`src/rtl/serial_pkg.sv`:
```
// Shared definitions for the bit-serial datapath (feeder, inverter, deserialiser).
// Holds the default word width and the feeder FSM state encoding.
// No logic lives here.
package serial_pkg;

  // Default word width shared by every stage of the serial chain
  localparam int SER_WIDTH = 8;

  // Feeder frame states: waiting, one-cycle frame clear, bit shifting
  typedef enum logic [1:0] {
    IDLE  = 2'd0,
    CLR   = 2'd1,
    SHIFT = 2'd2
  } ser_state_e;

endpackage

```
`src/rtl/serial_word_feeder.sv`:
```
// Serialises parallel words LSB-first, preceded by a one-cycle frame clear.
// Latency: transfer at edge k -> ser_clr in cycle k+1, bit 0 in k+2, MSB in k+WIDTH+1.
// Backpressure: in_ready only in IDLE or on the last SHIFT cycle; one word per WIDTH+1 cycles.
module serial_word_feeder
  import serial_pkg::*;
#(
  parameter int WIDTH = SER_WIDTH
) (
  input  logic             t_clk,
  input  logic             r_n,
  input  logic [WIDTH-1:0] in_data,
  input  logic             in_valid,
  output logic             in_ready,
  output logic             ser_bit,
  output logic             ser_clr,
  output logic             ser_valid,
  output logic             ser_last,
  output logic             busy
);

  localparam int CW = $clog2(WIDTH);
  localparam logic [CW-1:0] LAST_CNT = CW'(WIDTH - 1);

  ser_state_e       state_q, state_d;
  logic [WIDTH-1:0] shreg_q, shreg_d;
  logic [CW-1:0]    cnt_q, cnt_d;
  logic             last_bit;

  // The final SHIFT cycle is where a frame may hand over to the next word
  assign last_bit = (state_q == SHIFT) && (cnt_q == LAST_CNT);

  // State, shift register and bit counter; reset abandons any frame in flight
  always_ff @(posedge t_clk) begin
    if (!r_n) begin
      state_q <= IDLE;
      shreg_q <= '0;
      cnt_q   <= '0;
    end else begin
      state_q <= state_d;
      shreg_q <= shreg_d;
      cnt_q   <= cnt_d;
    end
  end

  // Next state: capture on transfer, clear for one cycle, then shift WIDTH bits
  always_comb begin
    state_d = state_q;
    shreg_d = shreg_q;
    cnt_d   = cnt_q;
    unique case (state_q)
      IDLE: begin
        if (in_valid) begin
          state_d = CLR;
          shreg_d = in_data;
        end
      end
      CLR: begin
        state_d = SHIFT;
        cnt_d   = '0;
      end
      SHIFT: begin
        shreg_d = {1'b0, shreg_q[WIDTH-1:1]};
        if (cnt_q == LAST_CNT) begin
          // Counter is reset on exit so it never wraps on its own
          cnt_d = '0;
          if (in_valid) begin
            state_d = CLR;
            shreg_d = in_data;
          end else begin
            state_d = IDLE;
          end
        end else begin
          cnt_d = cnt_q + CW'(1);
        end
      end
      default: begin
        state_d = IDLE;
      end
    endcase
  end

  // Output decode from registered state only; in_valid never reaches these
  always_comb begin
    in_ready  = (state_q == IDLE) || last_bit;
    ser_clr   = (state_q == CLR);
    ser_valid = (state_q == SHIFT);
    ser_bit   = (state_q == SHIFT) && shreg_q[0];
    ser_last  = last_bit;
    busy      = (state_q != IDLE);
  end

endmodule
```
`config.mk`:
```
export PLATFORM = ihp-sg13g2
export DESIGN_NAME = serial_word_feeder
export DESIGN_NICKNAME = d
export VERILOG_FILES = /design/src/rtl/serial_pkg.sv /design/src/rtl/serial_word_feeder.sv
export SDC_FILE = /design/constraint.sdc
export NUM_CORES = 1
export LEC_CHECK = 0
export BUFFER_PORTS_ARGS = -buffer_cell sg13g2_buf_2
export CORE_AREA = 18 18 81 84
export DETAILED_ROUTE_END_ITERATION = 16
export DIE_AREA = 0 0 99 102
export PLACE_DENSITY = 0.57
export SKIP_CTS_REPAIR_TIMING = 1
export SYNTH_ARGS = -nofsm -noshare
export SYNTH_HDL_FRONTEND = slang
export SYNTH_SLANG_ARGS = --single-unit
```
`constraint.sdc`:
```
create_clock -name t_clk -period 2.5 [get_ports t_clk]
set_clock_uncertainty 0.15 [all_clocks]
set_input_delay 0.25 -clock t_clk [delete_from_list [all_inputs] [get_ports t_clk]]
set_output_delay 0.25 -clock t_clk [all_outputs]
set_load 0.01 [all_outputs]
```
==> out/metrics.csv, run 1 <==
metric,value,unit
status,finished clean,
gp weighted congestion,0.459,
clock slew at reported path FFs,0.08,ns
total track usage,0.0360,
area fraction of the dominant cell type after synthesis,0.494,
"most common cell after layout, fill and taps aside",buf_2,
syn avg cell area,16.5,um^2
Hold WC Path Type,input port to register,
hold endpoint,state_q[0],
max-fanout violation count,0,
TritonCTS clock tree,built,
ant diodes,0,
WL/cell,22.4,um
DIE WIDTH,99,um
final setup fails,0,
Post-Synthesis Cells,78,
required time of the critical path,2.10,ns
Final Cell Area,0.00150,mm^2
RSZ-0062 raised after global routing,no,
Max IR drop VDD,0.00162,V
Pwr Density,279,mW/mm^2
routed wire length,2.42,mm
Die Ht,102,um
"Seq/Total Area, Yosys",0.494,
core footprint,0.00401,mm^2
Yosys top cell by area,dfrbpq_1,
dpl hpwl,1.86,mm
port buffer count,16,
Final min period,1.26,ns
nets,120,
Yosys reg bits,13,
most frequent cells in the layout,"buf_2, a21oi_1, dfrbpq_1, tiehi, nand3_1",
first-pass GRT wire length,3.95,mm
CTS Buf Count,3,
Filler cells,279,
die area,0.0101,mm^2
fin. max-slew vios,0,
DR vias,588,
area post-placement,0.00147,mm^2
period utilization,0.503,
Starting Density,0.322,
Worst Tran Pin Value,0.183,ns
I/O pins,17,
max incr delay on CP,0.27,ns
initial antenna violation count,0,
num tapcells,0,
Post-Syn Area,0.00129,mm^2
Site Rows,17,
clock tree sinks,13,
largest net degree at the start of global routing,9,
crit path DAT,0.86,ns
Worst R2R Start,state_q[1],
Longest Clk Path Bufs,2,
R2R depth,5,
critical path's slowest cell,dfrbpq_1,
Startpoint Class,register,
Max Clk Rate,795,MHz
P&R area growth vs syn,16.2,%
R2R Setup Slk,1.35,ns
share of layout cells above drive strength 1,0.222,
Hold Path Origin,r_n,
Max Cap Viol,0,
maximum fanout along the worst path,7,
CTS HTree Levels,1,
DR DRC count,0,
critical setup path kind,register to primary output,
Post-DRT Antenna Nets,0,
final global-route overflow total,0,
Root Buffer,buf_2,
final setup TNS,0,ns
"Distinct cells, synth",25,
vias in the first global route,642,
CP cell instances,nand3_1 > a21oi_1 > buf_2,
via/cell ratio,5.44,
Area contributors post-synth,"dfrbpq_1, a21oi_1, nand3_1",
Setup crit end kind,primary output,
relative slew slack,0.927,
clock network latency to the later pin of the worst-skew pair,0.18,ns
first-iteration detailed-routing DRC count,29,
Leakage,158,nW
Hold Crit Depth,2,
Final Hold Violating Endpoints,0,
commonest register cell after synthesis,dfrbpq_1,
Syn. warnings,1,
Initial DRT Pass Iterations,4,
RR Endpoint,shreg_q[0],
==> how the worst max path moves through the flow <==
stage	startpoint	end	slack, ns	depth (start not counted)
2_1_floorplan	in_valid	shreg_q[0]	1.51	5
3_3_place_gp	in_valid	shreg_q[5]	1.37	5
3_5_place_dp	in_valid	shreg_q[5]	1.36	5
4_1_cts	cnt_q[1]	in_ready	1.23	3
5_1_grt	cnt_q[1]	in_ready	1.12	3
6_report	cnt_q[1]	in_ready	1.24	3
==> registers in the layout (all words and copies together) (netlist names) <==
| name | cells |
|---|---|
| cnt_q | 3 |
| shreg_q | 8 |
| state_q | 2 |
==> cell type report <==
class / count / area [um^2] / area share
clock buffer: 3 / 27.2 / 0.0182
clock inverter: 1 / 5.44 / 0.00363
inverter: 3 / 21.8 / 0.0145
multi-input combinational: 56 / 546 / 0.364
sequential: 13 / 637 / 0.425
tie: 13 / 94.3 / 0.0630
timing repair buffer: 19 / 167 / 0.111
==> per-stage QoR <==
stage / util / worst slack, ns / instances / hold WS, ns / total power (W)
after floorplan: - / 1.51 / 90 / 0.129 / 0.000343
after detailed placement: 0.366 / 1.36 / 104 / 0.170 / 0.000355
after global placement: 0.366 / 1.37 / 104 / 0.151 / 0.000353
after global routing: 0.374 / 1.12 / 108 / 0.0617 / 0.000438
after CTS: 0.374 / 1.23 / 108 / 0.0740 / 0.000421
final: 0.374 / 1.24 / 108 / 0.0789 / 0.000418
==> where the power goes <==
part,internal (W),switching (W)
registers,0.000295,0.00000629
logic,0.0000204,0.0000263
clock network,0.0000254,0.0000441
==> layer usage <==
metal   GRT usage  vias to the layer above  share of wire  wire length (um)
Metal5          0                        -              0                 0
Metal4          0                        0         0.0074                18
Metal3     0.0595                        5           0.47              1150
Metal2     0.0870                      250           0.52              1250
Metal1          -                      333              -                 -
==> synth_stat cells (2+ instances only) <==
| cell | count |
|---|---|
| and2_1 | 3 |
| a21oi_1 | 13 |
| or2_1 | 2 |
| nand3_1 | 12 |
| dfrbpq_1 | 13 |
| nand2_1 | 2 |
| nand3b_1 | 3 |
| nor2_2 | 2 |
| inv_1 | 2 |
| buf_8 | 2 |
| a22oi_1 | 7 |
| nand2b_1 | 4 |
==> worst max-delay path: cells and delay by family, from the launching register on <==
family	cells	cell delay (ns)
buf+inv	1	0.11
compound gates	1	0.14
flops	1	0.27
simple gates	1	0.15
==> logic make-up after synthesis <==
family / after synthesis / share of synthesized area
buffers and inverters: 8 / 0.0774
other: 1 / 0.00563
flip-flops: 13 / 0.494
AND/OR/NAND/NOR: 34 / 0.256
AO/OA/AOI/OAI: 22 / 0.167
Note: power is estimated with default switching activity, not from simulation.
==> inputs of run 2 (changes only) <==
--- a/config.mk
+++ b/config.mk
@@ -5,11 +5,12 @@
 export SDC_FILE = /design/constraint.sdc
 export NUM_CORES = 1
 export LEC_CHECK = 0
+export ABC_AREA = 1
 export BUFFER_PORTS_ARGS = -buffer_cell sg13g2_buf_2
 export CORE_AREA = 18 18 81 84
 export DETAILED_ROUTE_END_ITERATION = 16
 export DIE_AREA = 0 0 99 102
-export PLACE_DENSITY = 0.57
+export PLACE_DENSITY = 0.59
 export SKIP_CTS_REPAIR_TIMING = 1
 export SYNTH_ARGS = -nofsm -noshare
 export SYNTH_HDL_FRONTEND = slang
==> constraint.sdc (replaced) <==
create_clock -name t_clk -period 1.2 [get_ports t_clk]
set_clock_uncertainty 0.15 [all_clocks]
set_input_delay 0.12 -clock t_clk [delete_from_list [all_inputs] [get_ports t_clk]]
set_output_delay 0.12 -clock t_clk [all_outputs]
set_load 0.01 [all_outputs]
==> out/metrics.csv, run 2 <==
metric,value,unit
P&R area growth vs syn,25.2,%
Final Cell Area,0.00171,mm^2
dpl hpwl,1.91,mm
DIE WIDTH,99,um
relative slew slack,0.937,
Hold WC Path Type,input port to register,
vias in the first global route,673,
final setup fails,0,
Buf/Inv on CP,3,
final global-route overflow total,0,
Yosys reg bits,13,
Post-Syn Area,0.00137,mm^2
Worst R2R Start,state_q[0],
share of layout cells above drive strength 1,0.228,
clock slew at reported path FFs,0.08,ns
Longest Clk Path Bufs,2,
gp weighted congestion,0.459,
die area,0.0101,mm^2
required time of the critical path,1.07,ns
Crit path max-delay family,buffers and inverters,
Syn. warnings,1,
Final Power,0.000913,W
hold endpoint,shreg_q[1],
number of flip-flops in the largest register,8,
CP cell instances,dlygate4sd3_1 > buf_2 > buf_1 > nand2_1 > nor4_1,
CTS HTree Levels,1,
Max Clk Rate,917,MHz
Pwr Density,533,mW/mm^2
Yosys top cell by area,dfrbpq_1,
top-count cell post-synth,nand2_1,
Starting Density,0.341,
first-pass GRT wire length,3.92,mm
maximum fanout along the worst path,7,
first-iteration detailed-routing DRC count,33,
port buffer count,16,
R2R Setup Slk,0.11,ns
Site Rows,17,
total track usage,0.0367,
final setup TNS,0,ns
Max IR drop VDD,0.00501,V
WL/cell,17.8,um
Reg with most FFs,shreg_q,
Synth top cells by count,"nand2_1, nor2b_1, dfrbpq_1",
CTS Buf Count,3,
clock tree sinks,13,
area fraction of the dominant cell type after synthesis,0.466,
biggest regs,"shreg_q x8, cnt_q x3, state_q x2",
clock network latency to the later pin of the worst-skew pair,0.17,ns
core footprint,0.00401,mm^2
R2R depth,9,
Filler cells,265,
Final min period,1.09,ns
Leakage,149,nW
critical path's slowest cell,dlygate4sd3_1,
"Distinct cells, synth",19,
max-fanout violation count,0,
num tapcells,0,
fin. max-slew vios,0,
max incr delay on CP,0.34,ns
critical setup path kind,input port to register,
Setup crit end kind,register,
RSZ-0062 raised after global routing,no,
Root Buffer,buf_2,
Hold Path Origin,in_data[1],
DR vias,659,
Post-DRT Antenna Nets,0,
Startpoint Class,input port,
routed wire length,2.42,mm
area post-placement,0.00159,mm^2
Area contributors post-synth,"dfrbpq_1, nand2_1, nor2b_1",
Final Hold Violating Endpoints,0,
TritonCTS clock tree,built,
nets,148,
final hold slack,0.104,ns
Initial DRT Pass Iterations,3,
crit path DAT,0.97,ns
"Seq/Total Area, Yosys",0.466,
Hold Crit Depth,5,
Max Cap Viol,0,
Die Ht,102,um
period utilization,0.909,
register area,637,um^2
largest net degree at the start of global routing,9,
Worst Tran Pin Value,0.159,ns
Post-Synthesis Cells,98,
"most common cell after layout, fill and taps aside",nand2_1,
initial antenna violation count,0,
status,finished clean,
multi-input logic area,657,um^2
most frequent cells in the layout,"nand2_1, nor2b_1, buf_2",
commonest register cell after synthesis,dfrbpq_1,
via/cell ratio,4.85,
syn avg cell area,14.0,um^2
I/O pins,17,
DR DRC count,0,
RR Endpoint,shreg_q[1],
ant diodes,0,
==> run 2: changes by cell type in the layout (fill, tap and decap cells not counted), moves of 3 or more <==
cell,before,now
nor2b_1,0,20
a21oi_1,13,6
nand2b_1,4,0
and2_1,3,0
nor2b_2,0,3
nor2_1,1,4
dlygate4sd3_1,0,3
nand3b_1,3,0
nand3_1,12,1
a22oi_1,7,0
nand2_1,2,32
==> run 2: per-stage QoR <==
step	worst slack [ns]	util	cells
finish	0.110	0.427	136
global route	0.0127	0.427	136
CTS	0.0613	0.405	131
detailed placement	0.0874	0.397	127
global placement	0.111	0.397	127
floorplan	0.176	-	110
==> run 2: how the worst max path moves through the flow <==
stage / startpoint / slack [ns] / end / cells past startpoint
after global routing: state_q[0] / 0.01 / shreg_q[6] / 7
final: r_n / 0.11 / cnt_q[2] / 5
after CTS: cnt_q[2] / 0.06 / shreg_q[0] / 6
after floorplan: state_q[1] / 0.18 / shreg_q[0] / 7
after global placement: cnt_q[2] / 0.11 / shreg_q[1] / 7
after detailed placement: cnt_q[2] / 0.09 / shreg_q[0] / 6
==> run 2: cells by family after synthesis <==
logic type	after synthesis	synth area share
AND/OR/NAND/NOR	66	0.410
flip-flops	13	0.466
AO/OA/AOI/OAI	10	0.0703
buffers and inverters	8	0.0491
other	1	0.00531
==> run 2: worst min-delay path, stage by stage <==
cell and delay, ns:
buf_2 0.06, nor2b_2 0.07, nand2_1 0.03, nor2b_1 0.09, nor2_1 0.04
==> run 2: area by class of cell <==
type,count,area share
Tie cell,13,0.0551
Clock buffer,3,0.0159
Sequential cell,13,0.372
Timing Repair Buffer,24,0.149
Clock inverter,1,0.00318
Multi-Input combinational cell,76,0.383
Inverter,6,0.0212
==> run 2: report_power, final <==
group / switching (W) / internal [W]
Sequential: 0.0000120 / 0.000617
Combinational: 0.0000696 / 0.0000678
Clock: 0.0000941 / 0.0000530
==> run 2: metal layers <==
layer   global-route usage  vias to the layer above  routed length, um
Metal1                   -                      376                  -
Metal2               0.101                      277               1450
Metal3              0.0513                        6                952
Metal4                   0                        0                 19
Metal5                   0                        -                  0
